`src/rtl/acia_rx_fifo_if.sv`:
```
// CPU-side register port of the ACIA receive FIFO: pop/clear strobes in,
// head byte, occupancy, sticky error flags and interrupt request out.
interface acia_rx_fifo_if #(
   parameter int c_fifo_abits = 4
);
   logic                  rd;
   logic                  clr_err;
   logic                  irq_en;
   logic [7:0]            rd_data;
   logic                  rx_avail;
   logic                  rx_full;
   logic [c_fifo_abits:0] count;
   logic                  overrun;
   logic                  framing_err;
   logic                  irq_n;

   modport master (
      output rd, clr_err, irq_en,
      input  rd_data, rx_avail, rx_full, count, overrun, framing_err, irq_n
   );

   modport slave (
      input  rd, clr_err, irq_en,
      output rd_data, rx_avail, rx_full, count, overrun, framing_err, irq_n
   );
endinterface

```
`src/rtl/acia_rx_fifo.sv`:
```
// 8N1 serial receiver with 16x oversampling feeding a first-word-fall-through
// FIFO, sticky overrun/framing flags and a registered active-low interrupt.
module acia_rx_fifo #(
   parameter int c_clk_hz     = 25000000,
   parameter int c_baud       = 9600,
   parameter int c_fifo_abits = 4
) (
   input  logic          clk,
   input  logic          reset,
   input  logic          rxd,
   acia_rx_fifo_if.slave bus
);

   localparam int c_div    = (c_clk_hz + 8 * c_baud) / (16 * c_baud);
   localparam int c_div_w  = (c_div > 1) ? $clog2(c_div) : 1;
   localparam int c_depth  = 2 ** c_fifo_abits;
   localparam int c_cnt_w  = c_fifo_abits + 1;
   localparam logic [c_div_w-1:0]      c_div_last  = c_div_w'(c_div - 1);
   localparam logic [c_cnt_w-1:0]      c_depth_cnt = c_cnt_w'(c_depth);
   localparam logic [c_fifo_abits-1:0] c_ptr_one   = c_fifo_abits'(1);

   typedef enum logic [2:0] {
      st_idle  = 3'd0,
      st_start = 3'd1,
      st_data  = 3'd2,
      st_stop  = 3'd3,
      st_brk   = 3'd4
   } rx_state_t;

   logic                    rx_meta_r;
   logic                    rxs_r;
   rx_state_t               state_r;
   rx_state_t               state_s;
   logic [c_div_w-1:0]      div_r;
   logic [c_div_w-1:0]      div_s;
   logic                    tick_s;
   logic [3:0]              sc_r;
   logic [3:0]              sc_s;
   logic [2:0]              bit_r;
   logic [2:0]              bit_s;
   logic [7:0]              shift_r;
   logic [7:0]              shift_s;
   logic                    push_s;
   logic                    push_r;
   logic [7:0]              push_byte_r;
   logic                    fe_set_s;

   logic [7:0]              mem_r [c_depth];
   logic [c_fifo_abits-1:0] rd_ptr_r;
   logic [c_fifo_abits-1:0] rd_ptr_s;
   logic [c_fifo_abits-1:0] wr_ptr_r;
   logic [c_fifo_abits-1:0] wr_ptr_s;
   logic [c_cnt_w-1:0]      count_r;
   logic [c_cnt_w-1:0]      count_s;
   logic                    pop_s;
   logic                    wr_en_s;
   logic                    ovr_set_s;
   logic [7:0]              head_s;
   logic [7:0]              rd_data_r;
   logic                    rx_avail_r;
   logic                    rx_full_r;
   logic                    overrun_r;
   logic                    overrun_s;
   logic                    framing_r;
   logic                    framing_s;
   logic                    irq_n_r;

   assign tick_s = (div_r == c_div_last);

   // Receive FSM next state; the divisor restarts on a start edge so ticks align to it
   always_comb begin
      state_s  = state_r;
      bit_s    = bit_r;
      shift_s  = shift_r;
      push_s   = 1'b0;
      fe_set_s = 1'b0;
      if (tick_s) begin
         div_s = '0;
         sc_s  = sc_r + 4'd1;
      end else begin
         div_s = div_r + c_div_w'(1);
         sc_s  = sc_r;
      end
      case (state_r)
         st_idle: begin
            if (!rxs_r) begin
               state_s = st_start;
               sc_s    = 4'd0;
               div_s   = '0;
            end else begin
               state_s = st_idle;
            end
         end
         st_start: begin
            if (tick_s && (sc_r == 4'd7)) begin
               if (rxs_r) begin
                  state_s = st_idle;
               end else begin
                  state_s = st_data;
                  sc_s    = 4'd0;
                  bit_s   = 3'd0;
               end
            end else begin
               state_s = st_start;
            end
         end
         st_data: begin
            if (tick_s && (sc_r == 4'd15)) begin
               shift_s = {rxs_r, shift_r[7:1]};
               bit_s   = bit_r + 3'd1;
               if (bit_r == 3'd7) begin
                  state_s = st_stop;
               end else begin
                  state_s = st_data;
               end
            end else begin
               state_s = st_data;
            end
         end
         st_stop: begin
            if (tick_s && (sc_r == 4'd15)) begin
               if (rxs_r) begin
                  push_s  = 1'b1;
                  state_s = st_idle;
               end else begin
                  fe_set_s = 1'b1;
                  state_s  = st_brk;
               end
            end else begin
               state_s = st_stop;
            end
         end
         st_brk: begin
            if (rxs_r) begin
               state_s = st_idle;
            end else begin
               state_s = st_brk;
            end
         end
         default: begin
            state_s = st_idle;
         end
      endcase
   end

   // Synchroniser, receive FSM state and the push hand-off register
   always_ff @(posedge clk) begin
      if (reset) begin
         rx_meta_r   <= 1'b1;
         rxs_r       <= 1'b1;
         state_r     <= st_idle;
         div_r       <= '0;
         sc_r        <= 4'd0;
         bit_r       <= 3'd0;
         shift_r     <= 8'h00;
         push_r      <= 1'b0;
         push_byte_r <= 8'h00;
      end else begin
         rx_meta_r   <= rxd;
         rxs_r       <= rx_meta_r;
         state_r     <= state_s;
         div_r       <= div_s;
         sc_r        <= sc_s;
         bit_r       <= bit_s;
         shift_r     <= shift_s;
         push_r      <= push_s;
         push_byte_r <= push_s ? shift_r : push_byte_r;
      end
   end

   // FIFO bookkeeping; head lookahead keeps rd_data valid the cycle after any change
   always_comb begin
      pop_s     = bus.rd && (count_r != '0);
      wr_en_s   = push_r && ((count_r != c_depth_cnt) || pop_s);
      ovr_set_s = push_r && (count_r == c_depth_cnt) && !pop_s;
      count_s   = count_r + c_cnt_w'(wr_en_s) - c_cnt_w'(pop_s);
      if (pop_s) begin
         rd_ptr_s = rd_ptr_r + c_ptr_one;
      end else begin
         rd_ptr_s = rd_ptr_r;
      end
      if (wr_en_s) begin
         wr_ptr_s = wr_ptr_r + c_ptr_one;
      end else begin
         wr_ptr_s = wr_ptr_r;
      end
      if (count_s == '0) begin
         head_s = 8'h00;
      end else if (wr_en_s && (wr_ptr_r == rd_ptr_s)) begin
         head_s = push_byte_r;
      end else begin
         head_s = mem_r[rd_ptr_s];
      end
      overrun_s = ovr_set_s || (overrun_r && !bus.clr_err);
      framing_s = fe_set_s  || (framing_r && !bus.clr_err);
   end

   // FIFO storage; contents need no reset since the pointers gate every read
   always_ff @(posedge clk) begin
      if (wr_en_s) begin
         mem_r[wr_ptr_r] <= push_byte_r;
      end
   end

   // FIFO pointers, registered status outputs and interrupt request
   always_ff @(posedge clk) begin
      if (reset) begin
         rd_ptr_r   <= '0;
         wr_ptr_r   <= '0;
         count_r    <= '0;
         rd_data_r  <= 8'h00;
         rx_avail_r <= 1'b0;
         rx_full_r  <= 1'b0;
         overrun_r  <= 1'b0;
         framing_r  <= 1'b0;
         irq_n_r    <= 1'b1;
      end else begin
         rd_ptr_r   <= rd_ptr_s;
         wr_ptr_r   <= wr_ptr_s;
         count_r    <= count_s;
         rd_data_r  <= head_s;
         rx_avail_r <= (count_s != '0);
         rx_full_r  <= (count_s == c_depth_cnt);
         overrun_r  <= overrun_s;
         framing_r  <= framing_s;
         irq_n_r    <= !(bus.irq_en && (count_s != '0));
      end
   end

   assign bus.rd_data     = rd_data_r;
   assign bus.rx_avail    = rx_avail_r;
   assign bus.rx_full     = rx_full_r;
   assign bus.count       = count_r;
   assign bus.overrun     = overrun_r;
   assign bus.framing_err = framing_r;
   assign bus.irq_n       = irq_n_r;

endmodule

```
`src/flat_wrapper.sv`:
```
// flat-port wrapper written by rule: the top's interface ports become plain ports
module acia_rx_fifo_flat 
#(
   parameter int c_clk_hz     = 25000000,
   parameter int c_baud       = 9600,
   parameter int c_fifo_abits = 4
)
  (clk, reset, rxd, bus_rd, bus_clr_err, bus_irq_en, bus_rd_data, bus_rx_avail, bus_rx_full, bus_count, bus_overrun, bus_framing_err, bus_irq_n);
  acia_rx_fifo_if #(.c_fifo_abits(c_fifo_abits)) bus_i ();
  input  logic clk;
  input  logic reset;
  input  logic rxd;
  input wire logic [$bits(bus_i.rd)-1:0] bus_rd;
  input wire logic [$bits(bus_i.clr_err)-1:0] bus_clr_err;
  input wire logic [$bits(bus_i.irq_en)-1:0] bus_irq_en;
  output wire logic [$bits(bus_i.rd_data)-1:0] bus_rd_data;
  output wire logic [$bits(bus_i.rx_avail)-1:0] bus_rx_avail;
  output wire logic [$bits(bus_i.rx_full)-1:0] bus_rx_full;
  output wire logic [$bits(bus_i.count)-1:0] bus_count;
  output wire logic [$bits(bus_i.overrun)-1:0] bus_overrun;
  output wire logic [$bits(bus_i.framing_err)-1:0] bus_framing_err;
  output wire logic [$bits(bus_i.irq_n)-1:0] bus_irq_n;
  assign bus_i.rd = bus_rd;
  assign bus_i.clr_err = bus_clr_err;
  assign bus_i.irq_en = bus_irq_en;
  assign bus_rd_data = bus_i.rd_data;
  assign bus_rx_avail = bus_i.rx_avail;
  assign bus_rx_full = bus_i.rx_full;
  assign bus_count = bus_i.count;
  assign bus_overrun = bus_i.overrun;
  assign bus_framing_err = bus_i.framing_err;
  assign bus_irq_n = bus_i.irq_n;
  acia_rx_fifo #(.c_clk_hz(c_clk_hz), .c_baud(c_baud), .c_fifo_abits(c_fifo_abits)) u_core (.clk(clk), .reset(reset), .rxd(rxd), .bus(bus_i));
endmodule
```
`config.mk`:
```
export PLATFORM = asap7
export DESIGN_NAME = acia_rx_fifo_flat
export DESIGN_NICKNAME = d
export VERILOG_FILES = /design/src/rtl/acia_rx_fifo_if.sv /design/src/rtl/acia_rx_fifo.sv /design/src/flat_wrapper.sv
export SDC_FILE = /design/constraint.sdc
export NUM_CORES = 1
export LEC_CHECK = 0
export ABC_AREA = 1
export BUFFER_PORTS_ARGS = -buffer_cell BUFx2_ASAP7_75t_R
export CAP_MARGIN = 30
export CORE_ASPECT_RATIO = 1.1
export CORE_MARGIN = 1.5
export CORE_UTILIZATION = 50
export CORNER = WC
export DETAILED_ROUTE_END_ITERATION = 12
export PLACE_DENSITY = 0.75
export SYNTH_ARGS = -nofsm -noshare
export SYNTH_HDL_FRONTEND = slang
export SYNTH_SLANG_ARGS = --single-unit
```
`constraint.sdc`:
```
# times in ps, capacitances in fF
create_clock -name clk -period 590 [get_ports clk]
set_input_delay 29.5 -clock clk [delete_from_list [all_inputs] [get_ports clk]]
set_output_delay 29.5 -clock clk [all_outputs]
set_load 5 [all_outputs]
```
==> results of run 1 <==
layout make-up:
cell class	count	area share, %
tap	132	2.353
inverter	199	5.375
clock buffer	17	2.059
clock inverter	15	2.220
timing repair buffer	102	5.509
multi-input combinational	760	48.43
sequential	191	34.05
worst max-delay path by stage:
stage,from,slack [ps],end,cells past startpoint
floorplan,u_core.bus.count[1],-79,u_core.bus.irq_n,17
CTS,u_core.bus.count[2],-6,u_core.bus.rd_data[7],14
finish,u_core.bus.count[3],4,u_core.bus.rd_data[7],14
detailed placement,u_core.bus.count[1],-17,u_core.bus.rd_data[7],14
global route,u_core.bus.count[3],-17,u_core.bus.rd_data[7],14
global placement,u_core.bus.count[1],-4,u_core.bus.rd_data[3],14
critical path: stages, from the launching register on:
cell      delay (ps)
DFFHQNx1          94
NAND2x2           34
NOR2x2            23
AOI21x1           25
XOR2x2            49
NAND2x1           23
INVx1             20
FAx1              44
INVx1             32
XOR2x2            57
AND3x2            45
OAI21x1           20
AOI21x1           38
BUFx6f            47
AOI21x1           18
per-stage QoR:
stage	area, um2	total power, W	setup WS [ps]	std cells	setup TNS (ps)
2_1_floorplan	150.6	0.0007205	-78.74	1242	-607.6
3_3_place_gp	154.9	0.0007836	-4.179	1362	-31.60
3_5_place_dp	154.9	0.0007867	-17.24	1362	-118.3
4_1_cts	163.5	0.001032	-6.197	1415	-31.42
5_1_grt	163.6	0.001064	-17.10	1416	-122.4
6_report	163.6	0.001032	4.057	1416	0
cell usage in the layout, fill, tap and decap left out, types with 2 or more instances in the layout:
cell type and instances:
AND3x1 26, BUFx5 2, AO21x1 144, XOR2x2 8, DFFHQNx1 191, NOR3x1 3, CKINVDCx6p67 2, NAND2x1 98
NAND3x1 75, BUFx6f 19, CKINVDCx8 4, OR3x1 29, NAND2x2 4, NOR2x1 157, AND4x1 6, INVx1 195
OA211x2 2, OAI21x1 61, INVx2 2, OR2x2 2, INVx6 3, NOR2x2 5, CKINVDCx10 2, BUFx2 74
BUFx10 16, BUFx3 7, OA21x2 6, INVx3 3, AOI21x1 116, INVx5 2, AND2x2 11
repair_timing:
item / CTS / global route
setup endpoints to repair: 8 / 9
hold buffers: 16 / 0
pin swaps: 7 / 5
setup buffers: 5 / 1
endpoints found under the hold margin: 12 / 0
gates resized for setup: 2 / 2
where the power goes:
group          internal (W)  switching [W]
combinational      0.000164       0.000283
clock              0.000111       0.000133
sequential         0.000330     0.00000886
total              0.000605       0.000425
kinds of logic (layout without fill, tap and decap cells):
logic type	after synthesis	count (layout)	share of synthesized area, %
adder cells (fa/ha/maj)	1	1	0.1356
buffers and inverters	291	333	10.39
XOR/XNOR	9	9	0.9588
AND/OR/NAND/NOR	419	419	28.68
flip-flops	191	191	37.00
AO/OA/AOI/OAI	331	331	22.84
flip-flops by register name, summed over array words and instances, names as in the netlist, 3 cells and up:
signal and cells:
u_core.rd_ptr_r 4, u_core.push_byte_r 8, u_core.bit_r 3, u_core.sc_r 4, u_core.mem_r 128, u_core.bus.rd_data 8, u_core.wr_ptr_r 4, u_core.div_r 8
u_core.bus.count 5, u_core.shift_r 8, u_core.state_r 3
metal layers:
| layer | vias to the layer above | GRT usage, % | share of wire, % |
|---|---|---|---|
| M4 | 42 | 1.425 | 6.9 |
| M7 | - | 0 | 0 |
| M6 | 0 | 0 | 0 |
| M3 | 415 | 17.42 | 52 |
| M1 | 3986 | - | - |
| M5 | 0 | 1.497 | 1.3 |
| M2 | 5381 | 18.49 | 39 |
==> metrics, run 1 <==
status=completed; largest net degree at the start of global routing=37; Slew headroom=a little under half; top_reg_cell synth=DFFHQNx1; Routed Antenna Nets=0; initial drt markers=210; Least-Margin Pin Slew=172.5 ps; Hold Path Depth=5; cell area after synthesis=roughly 150 um2; Longest Clk Path Bufs=2; final hold viol count=0; terminus of the critical flop-to-flop path=u_core.bus.rd_data[7]; clock latency on the worst-skew pair=~130 ps; Die H=roughly 21 um; diodes inserted=0; Multi-input gate area=approximately 79 um2; Hold EP=u_core.bus.overrun; Pre-antenna DRT Iters=4; LEAKAGE=1955 nW; final core occ=55.55%; CTS Sinks=approximately 190; fmax=~1.7 GHz; Routed M4 length=around 190 um; TritonCTS clock tree=done; routed wire length=approximately 2700 um; commonest cells in the netlist=INVx1 (195), DFFHQNx1 (191), NOR2x1 (157); Cells after Synth=~1200; P&R area growth vs syn=8.649%; CP startpoint kind=flip-flop; Worst EP arrival=approximately 700 ps; unrepaired setup endpoints after global routing=yes; nets=1278; final setup fails=0; Peak VDD IR=0.002713 V; first-pass GRT wire length=~4400 um; Critical R2R Launch=u_core.bus.count[3]; core area=294.5 um2; vias=9824; Avg Vias per Cell=6.938; Detailed Place HPWL=roughly 1900 um; Rows=66; reg2reg setup slack=roughly 4.1 ps; hold_sp=bus_rd; Die Wd=approximately 20 um; worst path required time=slightly above 700 ps; #FFs+latches synth=191; share of layout cells above drive strength 1=13.94%; sequential-to-total area share from yosys stat=a little under two fifths; HP Class=in -> reg; grt ovf=0; Final Wtd Congestion=approximately 0.54; die area=414.3 um2; All-Layer GR Usage=~8.1%; DRC viols=0; Final Max Tran Viols=0; CP Capture Type=flip-flop; CTS clk-pin slew, worst paths=30 ps; top-count cell post-synth=INVx1; initial core utilization=around half; largest cells by area after synthesis=DFFHQNx1 (37%), NOR2x1 (9.1%), AOI21x1 (9.0%); Root Buffer=BUFx4; Yosys warnings=1; Synth top area share=around 37%; FF-to-FF path depth=14; vias in the first global route=between 8000 and 9000; Port Buf Inserts=23; Avg WL per Cell=around 1.9 um; Max Clock Skew=10.65 ps; Distinct cells, synth=30; Syn Area/Cell=about 0.12 um2; Async SR Flop Fraction=0%; CP Class=reg -> reg; Final min period=roughly 590 ps; routed wl M3=1431 um; fill cell count=1471; Syn Nets=about 1200; maxcap violations=0; io pins=24; Worst Hold Slack=~16 ps; number of buffers created by CTS=17; sequential standard cell area=around 56 um2; CTS H-tree depth=4; M2 WL=around 1100 um; Synth area leader=DFFHQNx1; pwr dens=around 6300 nW/um2; fin crit share=between 90% and 100%; CP Max Fanout=8
No activity file was read; power rests on OpenSTA's default activity.
==> run 2, diff against run 1 <==
--- a/config.mk
+++ b/config.mk
@@ -8,12 +8,15 @@
 export ABC_AREA = 1
 export BUFFER_PORTS_ARGS = -buffer_cell BUFx2_ASAP7_75t_R
 export CAP_MARGIN = 30
+export CELL_PAD_IN_SITES_DETAIL_PLACEMENT = 1
+export CELL_PAD_IN_SITES_GLOBAL_PLACEMENT = 1
 export CORE_ASPECT_RATIO = 1.1
 export CORE_MARGIN = 1.5
-export CORE_UTILIZATION = 50
+export CORE_UTILIZATION = 45
 export CORNER = WC
 export DETAILED_ROUTE_END_ITERATION = 12
-export PLACE_DENSITY = 0.75
+export PLACE_DENSITY = 0.82
+export RECOVER_POWER = 100
 export SYNTH_ARGS = -nofsm -noshare
 export SYNTH_HDL_FRONTEND = slang
 export SYNTH_SLANG_ARGS = --single-unit
==> run 2 against run 1 <==
The run now ends with negative setup slack unresolved. Non-clock buffer count is 3 higher. Sequential cell count stayed put. Design area is 0.43% lower. Critical path depth stayed put. Die area is 9.4% higher. Clock power hardly changed.
==> metrics, run 2 (synthesis results as in run 1) <==
CP Class=reg -> reg; Detailed Place HPWL=approximately 2100 um; diodes inserted=0; Buffers & Inverters on Critical Path=3; grt ovf=0; pwr dens=between 6000 and 7000 nW/um2; fill cell count=2209; hold_sp=rxd; Root Buffer=BUFx4; Routed Antenna Nets=0; first-pass GRT wire length=just under 5000 um; HP Class=in -> reg; CTS H-tree depth=4; largest net degree at the start of global routing=33; DRC viols=0; Peak VDD IR=about 0.0023 V; routed wire length=roughly 3000 um; vias in the first global route=about 9400; CTS Sinks=191; family with the most delay on the worst path=simple AND/OR/NAND/NOR gates; CP startpoint=u_core.bus.count[1]; routed wl M3=about 1600 um; CP Max Fanout=8; All-Layer GR Usage=8.374%; Final Max Tran Viols=0; max reg flops=between 100 and 150; status=complete, but fails checks; Biggest register=u_core.mem_r; max incr delay on CP=between 80 and 90 ps; nets=between 1000 and 1500; unrepaired setup endpoints after global routing=yes; clock latency on the worst-skew pair=131 ps; initial core utilization=~46%; CTS clk-pin slew, worst paths=around 32 ps; Longest Clk Path Bufs=2; Avg WL per Cell=2.119 um; failing checks=negative setup slack; Die H=22.18 um; TritonCTS clock tree=done; Max Clock Skew=roughly 12 ps; Final Worst Setup Slack=-6.003 ps; fmax=roughly 1.7 GHz; Final min period=approximately 600 ps; CP startpoint kind=flip-flop; Final Wtd Congestion=around 0.56; Least-Margin Pin Slew=around 180 ps; io pins=24; most used cell, CP=AOI21x1; final hold viol count=0; CP Capture Type=flip-flop; Routed M4 length=between 150 and 200 um; Slew headroom=43.05%; Worst EP arrival=712 ps; commonest non-fill, non-tap cell in the layout=INVx1; initial drt markers=200; CP cell instances=NAND2x1 > NOR2x2 > AOI21x1 > XOR2x2 > NAND2x2 > INVx2 > FAx1 > INVx1 > XOR2x2 > AND3x1 > OAI21x1 > AOI21x1 > BUFx6f > AOI21x1; Worst path slowest cell=DFFHQNx1; maxcap violations=0; worst path required time=~700 ps; Rows=70; M2 WL=about 1200 um; Die Wd=between 20 and 25 um; Power Total=0.001034 W; number of buffers created by CTS=17; die area=between 400 and 500 um2; top layer in use=M5; final setup fails=8; Critical R2R Launch=u_core.bus.count[1]; P&R area growth vs syn=8.185%; vias=slightly below 10000; commonest non-fill, non-tap cells in the layout=INVx1 (193), DFFHQNx1 (191), NOR2x1 (157); setup TNS=-39.93 ps; Pre-antenna DRT Iters=4; Port Buf Inserts=23; LEAKAGE=1958 nW; Avg Vias per Cell=approximately 7; fin crit share=101.0%; core area=about 330 um2; share of layout cells above drive strength 1=approximately 14%
[run 2: final timing paths]
kind | cells after the start | end | slack, ps
hold reg to reg | 1 | u_core.rxs_r | 68
hold / removal | 5 | u_core.rx_meta_r | 12
setup reg to reg | 14 | u_core.bus.rd_data[4] | -6
setup / recovery | 14 | u_core.bus.rd_data[4] | -6
[run 2: report_power, final]
group / switching [W] / internal (W)
sequential: 0.00000889 / 0.000330
combinational: 0.000286 / 0.000164
clock: 0.000121 / 0.000122
[run 2: tightest hold or removal path: cells and delay by family]
| kind | cells | cell delay [ps] |
|---|---|---|
| buffers and inverters | 4 | 104 |
| and+or+nand+nor | 1 | 33 |
[run 2: per-layer routing]
metal  vias up  global-route usage, %
M1        3991                      -
M2        5603                  18.41
M3         277                  18.68
M4          45                  1.635
M5           0                  1.532
M6           0                      0
M7           -                      0
[run 2: area by class of cell]
class	count	area, um2	share of cell area, %
multi-input combinational	760	79.20	48.63
sequential	191	55.70	34.20
timing repair buffer	105	9.229	5.667
inverter	199	8.821	5.416
tap	140	4.082	2.507
clock buffer	20	4.039	2.480
clock inverter	11	1.793	1.101
[run 2: through the flow]
step / worst slack, ps / area (um2) / util (%) / std cells / hold slack, ps
6_report: -6.003 / 162.9 / 49.56 / 1426 / 12.34
5_1_grt: -25.89 / 162.9 / 49.56 / 1426 / 5.354
4_1_cts: -3.303 / 162.7 / 49.50 / 1424 / 9.147
3_5_place_dp: 0.2703 / 155.6 / 47.34 / 1376 / 46.96
3_3_place_gp: 12.36 / 155.6 / 47.34 / 1376 / 46.60
2_1_floorplan: -78.74 / 150.6 / - / 1242 / 22.76
[run 2: what timing repair did]
action,in CTS,in global routing
setup buffers,2,3
hold endpoints to repair,15,0
pin swaps,1,8
setup endpoints to repair,9,9
gates resized for setup,1,4
hold buffers,15,0
==> run 3, diff against run 2 <==
--- a/config.mk
+++ b/config.mk
@@ -11,7 +11,7 @@
 export CELL_PAD_IN_SITES_DETAIL_PLACEMENT = 1
 export CELL_PAD_IN_SITES_GLOBAL_PLACEMENT = 1
 export CORE_ASPECT_RATIO = 1.1
-export CORE_MARGIN = 1.5
+export CORE_MARGIN = 0.75
 export CORE_UTILIZATION = 45
 export CORNER = WC
 export DETAILED_ROUTE_END_ITERATION = 12
==> run 3 against run 2 <==
Non-clock buffer count grew 5. Largest power group unchanged. Clock power fell by 5%. Sequential power about the same. The run now ends clean. Clock-buffer cell count did not move. First-iteration DRC count down 17%. Setup slack improved by 6.0 ps.
==> metrics, run 3 (synthesis results as in run 1) <==
Worst path slowest cell=DFFHQNx1; Non-Filler Instances=about 1400; io pins=24; fin crit share=between 90% and 100%; Detailed Place HPWL=2200 um; CP Capture Type=flip-flop; largest net degree at the start of global routing=28; Max Clock Skew=8.922 ps; nets=~1300; Avg WL per Cell=~2.1 um; initial core utilization=between 40% and 50%; most used cell, CP=AOI21x1; final hold viol count=0; Slew headroom=45.70%; Final Wtd Congestion=between 0.5 and 0.6; first-pass GRT wire length=4831 um; All-Layer GR Usage=under 10%; die area=between 300 and 400 um2; Die Wd=around 19 um; Peak VDD IR=about 0.0020 V; Worst EP arrival=about 710 ps; unrepaired setup endpoints after global routing=yes; dpl cells=between 1000 and 1500; DRC viols=0; Routed Antenna Nets=0; CTS H-tree depth=4; CTS Sinks=191; Root Buffer=BUFx4; final setup fails=0; worst path required time=709 ps; Power Total=slightly above 0.001 W; TritonCTS clock tree=done; status=completed; clock latency on the worst-skew pair=130 ps; CTS clk-pin slew, worst paths=30 ps; fmax=~1.7 GHz; CP Class=reg -> reg; share of layout cells above drive strength 1=approximately 14%; Least-Margin Pin Slew=between 150 and 200 ps; Final min period=590.0 ps; commonest non-fill, non-tap cell in the layout=INVx1; commonest non-fill, non-tap cells in the layout=INVx1 (196), DFFHQNx1 (191), NOR2x1 (157); Biggest register=u_core.mem_r; Die H=20.68 um; routed wire length=3053 um; Rows=70; Pre-antenna DRT Iters=4; LEAKAGE=1943 nW; grt ovf=0; CP Max Fanout=8; core area=between 300 and 400 um2; pwr dens=~6300 nW/um2; P&R area growth vs syn=7.845%; fill cell count=about 2200; max incr delay on CP=94 ps; HP Class=in -> reg; vias=between 9000 and 10000; CP cell instances=NAND2x2 > NOR2x2 > AOI21x1 > XOR2x2 > NAND2x1 > INVx1 > FAx1 > INVx1 > XOR2x2 > AND3x2 > OAI21x1 > AOI21x1 > BUFx6f > AOI21x1; Avg Vias per Cell=6.927; diodes inserted=0; initial drt markers=~170; maxcap violations=0; number of buffers created by CTS=17; Final Max Tran Viols=0; vias in the first global route=9568; max reg flops=roughly 130; Longest Clk Path Bufs=2; Port Buf Inserts=23; CP startpoint kind=flip-flop
[run 3: cell count changes in the layout (fill, tap and decap cells not counted), moves of 3 or more]
cell    previous run  this run
INVx1            193       196
INVx2              4         1
BUFx3              7        10
BUFx2             77        87
BUFx6f            19        13
[run 3: through the flow]
step	setup slack (ps)	TNS [ps]	hold slack [ps]	util [%]	cell area, um2
6_report	0.03059	0	13.46	49.40	162.3
5_1_grt	-20.41	-160.4	6.840	49.40	162.3
4_1_cts	0.1994	0	7.757	49.45	162.5
3_5_place_dp	4.262	0	46.83	47.45	155.9
3_3_place_gp	10.10	0	46.49	47.45	155.9
2_1_floorplan	-78.74	-607.6	22.76	-	150.6
[run 3: worst max-delay path, delay by kind of cell (launching register included)]
kind                     cells  cell delay, ps
flip-flops                   1              94
XOR/XNOR                     2             106
AND/OR/NAND/NOR              4             132
AO/OA/AOI/OAI                4             102
adder cells (fa/ha/maj)      1              42
buffers and inverters        3             100
[run 3: layer usage]
layer	vias to the layer above	wire length [um]	GRT usage (%)
M7	-	0	0
M4	62	142	1.695
M5	0	59	2.170
M2	5573	1175	20.53
M1	4000	-	-
M3	270	1676	22.08
M6	0	0	0
[run 3: cell type report]
cell class                 instances  area [um2]  share of cell area [%]
inverter                         199       8.777                   5.406
clock inverter                    10       1.371                  0.8442
clock buffer                      20       3.951                   2.434
tap                              140       4.082                   2.515
multi-input combinational        760       79.27                   48.83
timing repair buffer             110       9.200                   5.667
sequential                       191       55.70                   34.31
[run 3: path summary, 6_finish.rpt]
| kind | start | to | slack, ps | cells past startpoint |
|---|---|---|---|---|
| setup / recovery | u_core.bus.count[2] | u_core.bus.rd_data[7] | 0.03 | 14 |
| hold / removal | rxd | u_core.rx_meta_r | 13 | 5 |
| setup reg to reg | u_core.bus.count[2] | u_core.bus.rd_data[7] | 0.03 | 14 |
| hold reg to reg | u_core.rx_meta_r | u_core.rxs_r | 68 | 1 |
[run 3: timing repair]
action,CTS,global route
pin swaps,1,8
hold endpoints to repair,13,0
hold buffers,16,0
gates resized for setup,2,1
setup buffers,0,4
setup endpoints to repair,5,9
[run 3: power by group]
part | internal [W] | total [W] | switching [W]
logic | 0.000167 | 0.000455 | 0.000287
registers | 0.000330 | 0.000341 | 0.00000983
clock network | 0.000117 | 0.000232 | 0.000115
